**config.mk**
```make
export PLATFORM = ihp-sg13g2
export DESIGN_NAME = bitplane_serializer_16x4_flat
export DESIGN_NICKNAME = d
export VERILOG_FILES = /design/src/rtl/bitplane_serializer_16x4_if.sv /design/src/rtl/bitplane_serializer_16x4.sv /design/src/flat_wrapper.sv
export SDC_FILE = /design/constraint.sdc
export NUM_CORES = 1
export LEC_CHECK = 0
export BUFFER_PORTS_ARGS = -buffer_cell sg13g2_buf_4
export CORE_ASPECT_RATIO = 1.75
export CORE_MARGIN = 17
export CORE_UTILIZATION = 40
export DETAILED_ROUTE_END_ITERATION = 7
export GPL_TIMING_DRIVEN = 0
export SYNTH_ARGS = -nofsm -noshare
export SYNTH_HDL_FRONTEND = slang
export SYNTH_SLANG_ARGS = --single-unit
```
**constraint.sdc**
```tcl
create_clock -name clk -period 4.3 [get_ports clk]
set_input_delay 0.215 -clock clk [delete_from_list [all_inputs] [get_ports clk]]
set_output_delay 0.215 -clock clk [all_outputs]
set_load 0.1 [all_outputs]
```
**src/rtl/bitplane_serializer_16x4_if.sv**
```systemverilog
// Frame-in / bit-plane-out bus for bitplane_serializer_16x4.
// The slave modport is the serializer; the master modport is the frame source and plane sink.
interface bitplane_serializer_16x4_if #(
    parameter int unsigned M = 16,
    parameter int unsigned N = 4
);
    logic           in_valid;
    logic           in_ready;
    logic [M*N-1:0] in_data;
    logic [M-1:0]   data_bits;
    logic           bits_valid;
    logic           bits_first;
    logic           bits_last;

    modport master (
        output in_valid,
        output in_data,
        input  in_ready,
        input  data_bits,
        input  bits_valid,
        input  bits_first,
        input  bits_last
    );

    modport slave (
        input  in_valid,
        input  in_data,
        output in_ready,
        output data_bits,
        output bits_valid,
        output bits_first,
        output bits_last
    );
endinterface

```
**src/rtl/bitplane_serializer_16x4.sv**
```systemverilog
// Serializes frames of M N-bit operands into N M-bit planes, LSB plane first.
// One frame may wait in a pending buffer so back-to-back frames stream with no gap.
module bitplane_serializer_16x4 #(
    parameter int unsigned M = 16,
    parameter int unsigned N = 4
) (
    input logic                       clk,
    input logic                       rst,
    bitplane_serializer_16x4_if.slave bus
);
    localparam int unsigned   CW      = (N > 1) ? $clog2(N) : 1;
    localparam logic [CW-1:0] LastCnt = CW'(N - 1);

    typedef enum logic {StIdle, StShift} state_t;

    state_t         state_q;
    logic [M*N-1:0] sr_q;
    logic [M*N-1:0] pb_q;
    logic           pb_full_q;
    logic [CW-1:0]  cnt_q;
    logic [M-1:0]   data_bits_q;
    logic           bits_valid_q;
    logic           bits_first_q;
    logic           bits_last_q;
    logic           xfer;

    // Operand k's current LSB lands at plane bit M-1-k.
    function automatic logic [M-1:0] plane_of(input logic [M*N-1:0] f);
        logic [M-1:0] p;
        p = '0;
        for (int k = 0; k < M; k++) begin
            p[M-1-k] = f[N*k];
        end
        return p;
    endfunction

    // Shift every operand right by one so the next plane sits in each LSB.
    function automatic logic [M*N-1:0] shift_ops(input logic [M*N-1:0] f);
        logic [M*N-1:0] o;
        o = '0;
        for (int k = 0; k < M; k++) begin
            o[N*k +: N] = f[N*k +: N] >> 1;
        end
        return o;
    endfunction

    assign bus.in_ready   = !pb_full_q && !rst;
    assign xfer           = bus.in_valid && bus.in_ready;
    assign bus.data_bits  = data_bits_q;
    assign bus.bits_valid = bits_valid_q;
    assign bus.bits_first = bits_first_q;
    assign bus.bits_last  = bits_last_q;

    always_ff @(posedge clk or posedge rst) begin
        if (rst) begin
            state_q      <= StIdle;
            sr_q         <= '0;
            pb_q         <= '0;
            pb_full_q    <= 1'b0;
            cnt_q        <= '0;
            data_bits_q  <= '0;
            bits_valid_q <= 1'b0;
            bits_first_q <= 1'b0;
            bits_last_q  <= 1'b0;
        end else begin
            unique case (state_q)
                StIdle: begin
                    if (xfer) begin
                        state_q      <= StShift;
                        sr_q         <= bus.in_data;
                        cnt_q        <= '0;
                        data_bits_q  <= plane_of(bus.in_data);
                        bits_valid_q <= 1'b1;
                        bits_first_q <= 1'b1;
                        bits_last_q  <= (N == 1);
                    end
                end
                StShift: begin
                    if (cnt_q != LastCnt) begin
                        sr_q         <= shift_ops(sr_q);
                        cnt_q        <= cnt_q + CW'(1);
                        data_bits_q  <= plane_of(shift_ops(sr_q));
                        bits_first_q <= 1'b0;
                        bits_last_q  <= (cnt_q + CW'(1)) == LastCnt;
                        if (xfer) begin
                            pb_q      <= bus.in_data;
                            pb_full_q <= 1'b1;
                        end
                    end else if (pb_full_q) begin
                        // Waiting frame takes over on the last-plane edge: no bubble.
                        sr_q         <= pb_q;
                        pb_full_q    <= 1'b0;
                        cnt_q        <= '0;
                        data_bits_q  <= plane_of(pb_q);
                        bits_first_q <= 1'b1;
                        bits_last_q  <= (N == 1);
                    end else if (xfer) begin
                        sr_q         <= bus.in_data;
                        cnt_q        <= '0;
                        data_bits_q  <= plane_of(bus.in_data);
                        bits_first_q <= 1'b1;
                        bits_last_q  <= (N == 1);
                    end else begin
                        state_q      <= StIdle;
                        cnt_q        <= '0;
                        data_bits_q  <= '0;
                        bits_valid_q <= 1'b0;
                        bits_first_q <= 1'b0;
                        bits_last_q  <= 1'b0;
                    end
                end
                default: state_q <= StIdle;
            endcase
        end
    end
endmodule

```
**src/flat_wrapper.sv**
```systemverilog
// flat-port wrapper written by rule: the top's interface ports become plain ports
module bitplane_serializer_16x4_flat 
#(
    parameter int unsigned M = 16,
    parameter int unsigned N = 4
)
  (clk, rst, bus_in_valid, bus_in_data, bus_in_ready, bus_data_bits, bus_bits_valid, bus_bits_first, bus_bits_last);
  bitplane_serializer_16x4_if #(.M(M), .N(N)) bus_i ();
  input logic clk;
  input logic rst;
  input wire logic [$bits(bus_i.in_valid)-1:0] bus_in_valid;
  input wire logic [$bits(bus_i.in_data)-1:0] bus_in_data;
  output wire logic [$bits(bus_i.in_ready)-1:0] bus_in_ready;
  output wire logic [$bits(bus_i.data_bits)-1:0] bus_data_bits;
  output wire logic [$bits(bus_i.bits_valid)-1:0] bus_bits_valid;
  output wire logic [$bits(bus_i.bits_first)-1:0] bus_bits_first;
  output wire logic [$bits(bus_i.bits_last)-1:0] bus_bits_last;
  assign bus_i.in_valid = bus_in_valid;
  assign bus_i.in_data = bus_in_data;
  assign bus_in_ready = bus_i.in_ready;
  assign bus_data_bits = bus_i.data_bits;
  assign bus_bits_valid = bus_i.bits_valid;
  assign bus_bits_first = bus_i.bits_first;
  assign bus_bits_last = bus_i.bits_last;
  bitplane_serializer_16x4 #(.M(M), .N(N)) u_core (.clk(clk), .rst(rst), .bus(bus_i));
endmodule
```
==> run_results.csv, run 1 <==
group,metric,value,unit
grt,grt_first_pass_wirelength,44.5,mm
finish,drive_above_1_share,21.1,%
floorplan,die_width,168,µm
sta,tns,0,ps
clock_tree,cts_resized,0,
status,violations,"max-fanout violations",
yosys,ys_seq_area_share,52.6,%
setup_path,cp.required,4540,ps
pwr,ir_drop,4.25,mV
floorplan,start_util,40.8,%
yosys,syn_nets,677,
sta,drv_fanout,1,
pwr,power_density,402,mW/mm²
yosys,postSynthCellCount,610,
floorplan,die_h,268,µm
setup_path,cp_slowest_cell,"buf_1",
yosys,yosys_warnings,1,
route,first_pass_iters,5,
yosys,synth_seq_cells,135,
finish,postLayoutCoreUtil,51.7,%
floorplan,num_io_pins,87,
status,status,"finished, violations left",
setup_path,ff2ff_path_depth,8,
yosys,synth.area.top_cells,"dfrbpq_1 (53%), mux2_1 (20%), o21ai_1 (3.3%)",
sta,rsz0062_at_grt,"no",
pwr,p_leak,1060,nW
setup_path,crit_arrival,2250,ps
sta,tightestPinTransition,571,ps
place,hpwlAfterDp,23.3,mm
finish,final_nets,890,
clock_tree,cts_tree,"done",
route,drc,0,
finish,syn_to_final_growth,26.6,%
place,port-buffer-count,86,
min_path,hp-class,"primary input to flip-flop",
grt,grt_pass1_vias,5972,
setup_path,r2r_slack,2290,ps
clock_tree,postCtsSetupRepairBufs,0,
grt,antenna_found_initial,0,
setup_path,max_stage_delay,440,ps
sta,post-route-min-period,2010,ps
floorplan,tapcell.inserted,0,
clock_tree,cts_max_level,5,
sta,maxSlewViolCount,0,
clock_tree,cts_root_buf,"buf_8",
run,drv_cap,0,
setup_path,critPathCapture,"u_core.pb_q[6]$_DFFE_PP0P_",
setup_path,path_max_fanout,8,
route,via_count,5652,
sta,clock.fmax,498,MHz
sta,fin_skew,8.86,ps
clock_tree,max-clock-path-buffers,3,
floorplan,row_count,61,
setup_path,endpoint_kind,"flip-flop",
setup_path,r2r_start,"u_core.cnt_q[1]$_DFFE_PP0P_",
yosys,postSynthAreaPerCell,20.6,µm²
sta,hold_violations,0,
yosys,synth_top_area_share,52.6,%
yosys,synth_top_cell_by_area,"dfrbpq_1",
grt,grt_max_degree,17,
clock_tree,clkSlewWorstSetupHoldPaths,30,ps
setup_path,cp-start-kind,"flip-flop",
finish,fillCellCount,1660,
route,wl,29.7,mm
clock_tree,cts_hold_buf,0,
floorplan,fp.dieArea,0.0451,mm²
finish,n_antenna_cell,0,
sta,min_period_over_period,46.7,%
sta,setup_viol,0,
place,gp_congestion,0.492,
setup_path,cp_cell_sequence,"nand2_1, nand2_1, or2_1, buf_8, buf_1, buf_16, buf_1, mux2_1",
grt,grt_overflow,0,
route,postRouteAntennaNets,0,
yosys,netlist_area,0.0126,mm²
floorplan,fp.coreArea,0.0308,mm²
clock_tree,clock_latency,370,ps
route,avgRoutedWirePerCell,35.8,µm
setup_path,rr_endpoint,"u_core.pb_q[6]$_DFFE_PP0P_",
sta,relSlewSlack,77.2,%
setup_path,cp-startpoint,"u_core.cnt_q[1]$_DFFE_PP0P_",
route,vias_per_cell,6.83,
clock_tree,clock_sinks,135,
yosys,yosysUniqueCellTypes,28,
setup_path,path_class,"flip-flop to flip-flop",
route,drt-initial-drc-count,262,
grt,grt_use_total,8.98,%
clock_tree,cts_buffers,49,
==> cell usage after synthesis <==
| cell type | instances |
|---|---|
| buf_1 | 22 |
| inv_1 | 18 |
| nand2b_1 | 1 |
| and2_1 | 1 |
| nand4_1 | 16 |
| a22oi_1 | 23 |
| a21o_1 | 12 |
| a221oi_1 | 16 |
| a21oi_1 | 27 |
| xnor2_1 | 1 |
| nor3_2 | 1 |
| o21ai_1 | 46 |
| nand3b_1 | 1 |
| nand2_2 | 1 |
| nand2_1 | 29 |
| and3_1 | 25 |
| buf_16 | 6 |
| or2_1 | 1 |
| dfrbpq_1 | 135 |
| buf_8 | 2 |
| nand3_1 | 26 |
| buf_4 | 2 |
| mux2_1 | 141 |
| nor2_1 | 29 |
| a21oi_2 | 1 |
| buf_2 | 25 |
| inv_2 | 1 |
| nor2b_2 | 1 |
==> where the power goes <==
group	total [W]	switching [W]	internal, W
logic	0.00208	0.00114	0.000942
clock network	0.00158	0.000475	0.00111
registers	0.00273	0.000200	0.00253
==> metal layers <==
| metal | global-route usage [%] | up-vias | wire length, µm |
|---|---|---|---|
| Metal1 | - | 2765 | - |
| Metal2 | 23.5 | 2710 | 15800 |
| Metal3 | 13.0 | 172 | 12400 |
| Metal4 | 0.668 | 5 | 1500 |
| Metal5 | 0 | - | 20 |
==> cell type report <==
class,instances,area (µm²),share of cell area [%]
Clock inverter,7,38.1,0.240
Clock buffer,49,1500,9.45
Buffer,57,735,4.62
Multi-Input combinational cell,399,5110,32.1
Inverter,19,105,0.661
Sequential cell,135,6610,41.6
Timing Repair Buffer,162,1800,11.3
==> state kept, by name (all words and copies together) (netlist names) <==
| register | cells |
|---|---|
| u_core.pb_q | 64 |
| u_core.bus.bits_last | 1 |
| u_core.sr_q | 48 |
| u_core.state_q | 1 |
| u_core.pb_full_q | 1 |
| u_core.bus.bits_first | 1 |
| u_core.bus.data_bits | 16 |
| u_core.bus.bits_valid | 1 |
| u_core.cnt_q | 2 |
==> worst min-delay path by stage <==
| stage | to | cells after the start | slack [ps] | from |
|---|---|---|---|---|
| 3_5_place_dp | u_core.sr_q[57]$_DFF_PP0_ | 2 | 280 | u_core.sr_q[57]$_DFF_PP0_ |
| 2_1_floorplan | u_core.sr_q[42]$_DFF_PP0_ | 2 | 270 | u_core.sr_q[42]$_DFF_PP0_ |
| 4_1_cts | u_core.pb_q[13]$_DFFE_PP0P_ | 2 | 20 | bus_in_data[13] |
| 6_report | u_core.pb_q[55]$_DFFE_PP0P_ | 2 | 40 | bus_in_data[55] |
| 5_1_grt | u_core.pb_q[36]$_DFFE_PP0P_ | 2 | 10 | bus_in_data[36] |
| 3_3_place_gp | u_core.sr_q[57]$_DFF_PP0_ | 2 | 280 | u_core.sr_q[57]$_DFF_PP0_ |
==> worst max-delay path, delay by kind of cell (launching register included) <==
kind,cells,cell delay (ps)
mux,1,240
flops,1,190
simple gates,3,440
buf+inv,4,1010
==> logic make-up (layout without fill, tap and decap cells) <==
group                  count (synthesis)  in the layout  synth area share [%]
multiplexers                         141            141                  20.4
flip-flops                           135            135                  52.6
buffers and inverters                 76            294                  6.69
XOR/XNOR                               1              1                 0.116
AO/OA/AOI/OAI                        125            125                  10.4
AND/OR/NAND/NOR                      132            132                  9.78
==> metrics by stage <==
stage / cells / hold slack [ps] / total power (W) / worst slack (ps) / area, µm²
finish: 828 / 43.8 / 0.00639 / 2290 / 15900
global route: 828 / 9.98 / 0.00666 / 2160 / 15900
CTS: 828 / 17.7 / 0.00640 / 2280 / 15900
detailed placement: 772 / 283 / 0.00481 / 2230 / 14400
global placement: 696 / 280 / 0.00465 / 655 / 13800
floorplan: 610 / 266 / 0.00417 / 1570 / 12600
==> placed cells by master, fill, tap and decap left out, drive strengths merged <==
cell type,n
nand2b,1
nor3,1
a22oi,23
nand4,16
or2,1
nand3b,1
nor2,29
nand3,26
a21o,12
a21oi,28
nor2b,1
buf,268
mux2,141
nand2,30
and2,1
xnor2,1
dfrbpq,135
and3,25
a221oi,16
inv,26
o21ai,46
(Power assumes the default switching activity.)
==> inputs of run 2 (changes only) <==
==> constraint.sdc (replaced) <==
create_clock -name clk -period 1.75 [get_ports clk]
set_input_delay 0.0875 -clock clk [delete_from_list [all_inputs] [get_ports clk]]
set_output_delay 0.0875 -clock clk [all_outputs]
set_load 0.1 [all_outputs]
==> run 2 against run 1 <==
  * Worst hold slack gained 86 ps
  * Critical path depth is the same
  * Worst setup slack lost 2200 ps
  * Die area is the same
  * Sequential share of layout area shrank 2.6 points
  * Critical path type unchanged
  * Clock skew shrank 0.74 ps
  * Largest power group unchanged
  * The flow still finishes with violations (max-fanout violations)
  * Non-clock buffer count grew 64
  * Flip-flop and latch count is the same
  * Clock-buffer cell count is the same
  * Wire length grew 3.5%
==> run_results.csv, run 2 (synthesized netlist as in run 1, its figures left out) <==
group,metric,value,unit
floorplan,die_width,168,µm
setup_path,path_class,"flip-flop to flip-flop",
grt,grt_max_degree,17,
grt,grt_pass1_vias,6298,
floorplan,start_util,40.8,%
sta,maxSlewViolCount,0,
sta,post-route-min-period,1630,ps
clock_tree,cts_tree,"done",
clock_tree,cts_buffers,49,
route,postRouteAntennaNets,0,
sta,drv_fanout,1,
pwr,p_leak,1010,nW
place,hpwlAfterDp,23.7,mm
clock_tree,clock_latency,370,ps
setup_path,cp.required,1990,ps
floorplan,row_count,61,
floorplan,num_io_pins,87,
sta,tns,0,ps
route,drc,0,
pwr,ir_drop,11.8,mV
route,vias_per_cell,6.72,
finish,layout_commonest_cell,"mux2_1",
floorplan,die_h,268,µm
setup_path,r2r_start,"u_core.cnt_q[1]$_DFFE_PP0P_",
run,drv_cap,0,
clock_tree,cts_root_buf,"buf_8",
finish,n_antenna_cell,0,
sta,setup_slack,123,ps
sta,setup_viol,0,
clock_tree,clkSlewWorstSetupHoldPaths,20,ps
place,place_ws,-246,ps
grt,grt_overflow,0,
route,wl,30.7,mm
status,violations,"max-fanout violations",
clock_tree,cts_max_level,5,
pwr,power,0.0159,W
min_path,hp-class,"primary input to async pin",
place,gp_congestion,0.488,
sta,fin_skew,8.12,ps
finish,postLayoutCoreUtil,55.2,%
clock_tree,max-clock-path-buffers,3,
route,avgRoutedWirePerCell,34.4,µm
status,status,"finished, violations left",
finish,regMostFlops,"u_core.pb_q",
finish,final_nets,954,
sta,clock.fmax,615,MHz
clock_tree,clock_sinks,135,
setup_path,crit_arrival,1870,ps
setup_path,cp-start-kind,"flip-flop",
setup_path,r2r_slack,120,ps
place,port-buffer-count,86,
route,drt-initial-drc-count,390,
sta,min_period_over_period,93.0,%
grt,antenna_found_initial,0,
sta,relSlewSlack,88.7,%
sta,hold_slack,130,ps
sta,tightestPinTransition,284,ps
sta,rsz0062_at_grt,"no",
setup_path,ff2ff_path_depth,8,
route,first_pass_iters,4,
floorplan,fp.dieArea,0.0451,mm²
finish,drive_above_1_share,20.7,%
setup_path,endpoint_kind,"flip-flop",
finish,largest_reg_flops,64,
pwr,power_density,936,mW/mm²
grt,grt_first_pass_wirelength,46.2,mm
sta,hold_violations,0,
setup_path,path_max_fanout,8,
finish,syn_to_final_growth,35.1,%
setup_path,rr_endpoint,"u_core.pb_q[40]$_DFFE_PP0P_",
floorplan,fp.coreArea,0.0308,mm²
floorplan,tapcell.inserted,0,
route,via_count,5992,
grt,grt_use_total,9.25,%
finish,mostFrequentLayoutCells,"mux2_1 (141), dfrbpq_1 (135), buf_1 (89), buf_4 (88), dlygate4sd3_1 (64)",
run 2: cell types whose count changed in the layout (fill, tap and decap cells not counted), sizes merged:
cell,previous run,this run
dlygate4sd3,0,64
run 2: worst max-delay path by stage:
stage                                           start                                end  slack (ps)  cells past startpoint
after floorplan                                   rst  u_core.bus.bits_first$_DFFE_PP0P_         280                      1
after global placement                            rst         u_core.pb_q[3]$_DFFE_PP0P_        -240                      2
after detailed placement  u_core.cnt_q[1]$_DFFE_PP0P_        u_core.pb_q[40]$_DFFE_PP0P_        -250                      8
after CTS                 u_core.cnt_q[1]$_DFFE_PP0P_        u_core.pb_q[23]$_DFFE_PP0P_          10                      8
after global routing      u_core.cnt_q[1]$_DFFE_PP0P_         u_core.pb_q[6]$_DFFE_PP0P_          20                      8
final                     u_core.cnt_q[1]$_DFFE_PP0P_        u_core.pb_q[40]$_DFFE_PP0P_         120                      8
run 2: critical path: stages (launching register included):
cell	delay, ps
dfrbpq_1	200
nand2_1	140
nand2_1	170
or2_1	120
buf_8	80
buf_2	250
buf_16	150
buf_2	190
mux2_1	200
run 2: layout make-up:
class | count | area, µm²
Buffer | 57 | 735
Inverter | 19 | 107
Clock inverter | 7 | 38.1
Timing Repair Buffer | 226 | 2860
Sequential cell | 135 | 6610
Clock buffer | 49 | 1500
Multi-Input combinational cell | 399 | 5110
Fill cell | 1613 | 13800
run 2: repair_timing:
item / in CTS / in global routing
endpoints found under the setup margin: 53 / 38
hold buffers: 64 / 0
hold endpoints to repair: 106 / 0
setup buffers: 0 / 0
gates resized for setup: 4 / 5
run 2: metrics by stage:
step	instance area, µm²	cells
2_1_floorplan	12600	610
3_3_place_gp	13800	696
3_5_place_dp	14400	772
4_1_cts	17000	892
5_1_grt	17000	892
6_report	17000	892
run 2: routing by layer:
layer   GRT usage, %  vias to the layer above  part of all wire, %  wire length [µm]
Metal5             0                        -                0.072                22
Metal1             -                     2894                    -                 -
Metal2          25.1                     2924                   56             17200
Metal3          13.0                      170                   40             12400
Metal4         0.249                        4                  3.7              1130
run 2: report_power, final:
group	switching [W]	internal (W)
sequential	0.000509	0.00623
clock	0.00117	0.00272
combinational	0.00288	0.00239
total	0.00455	0.0113
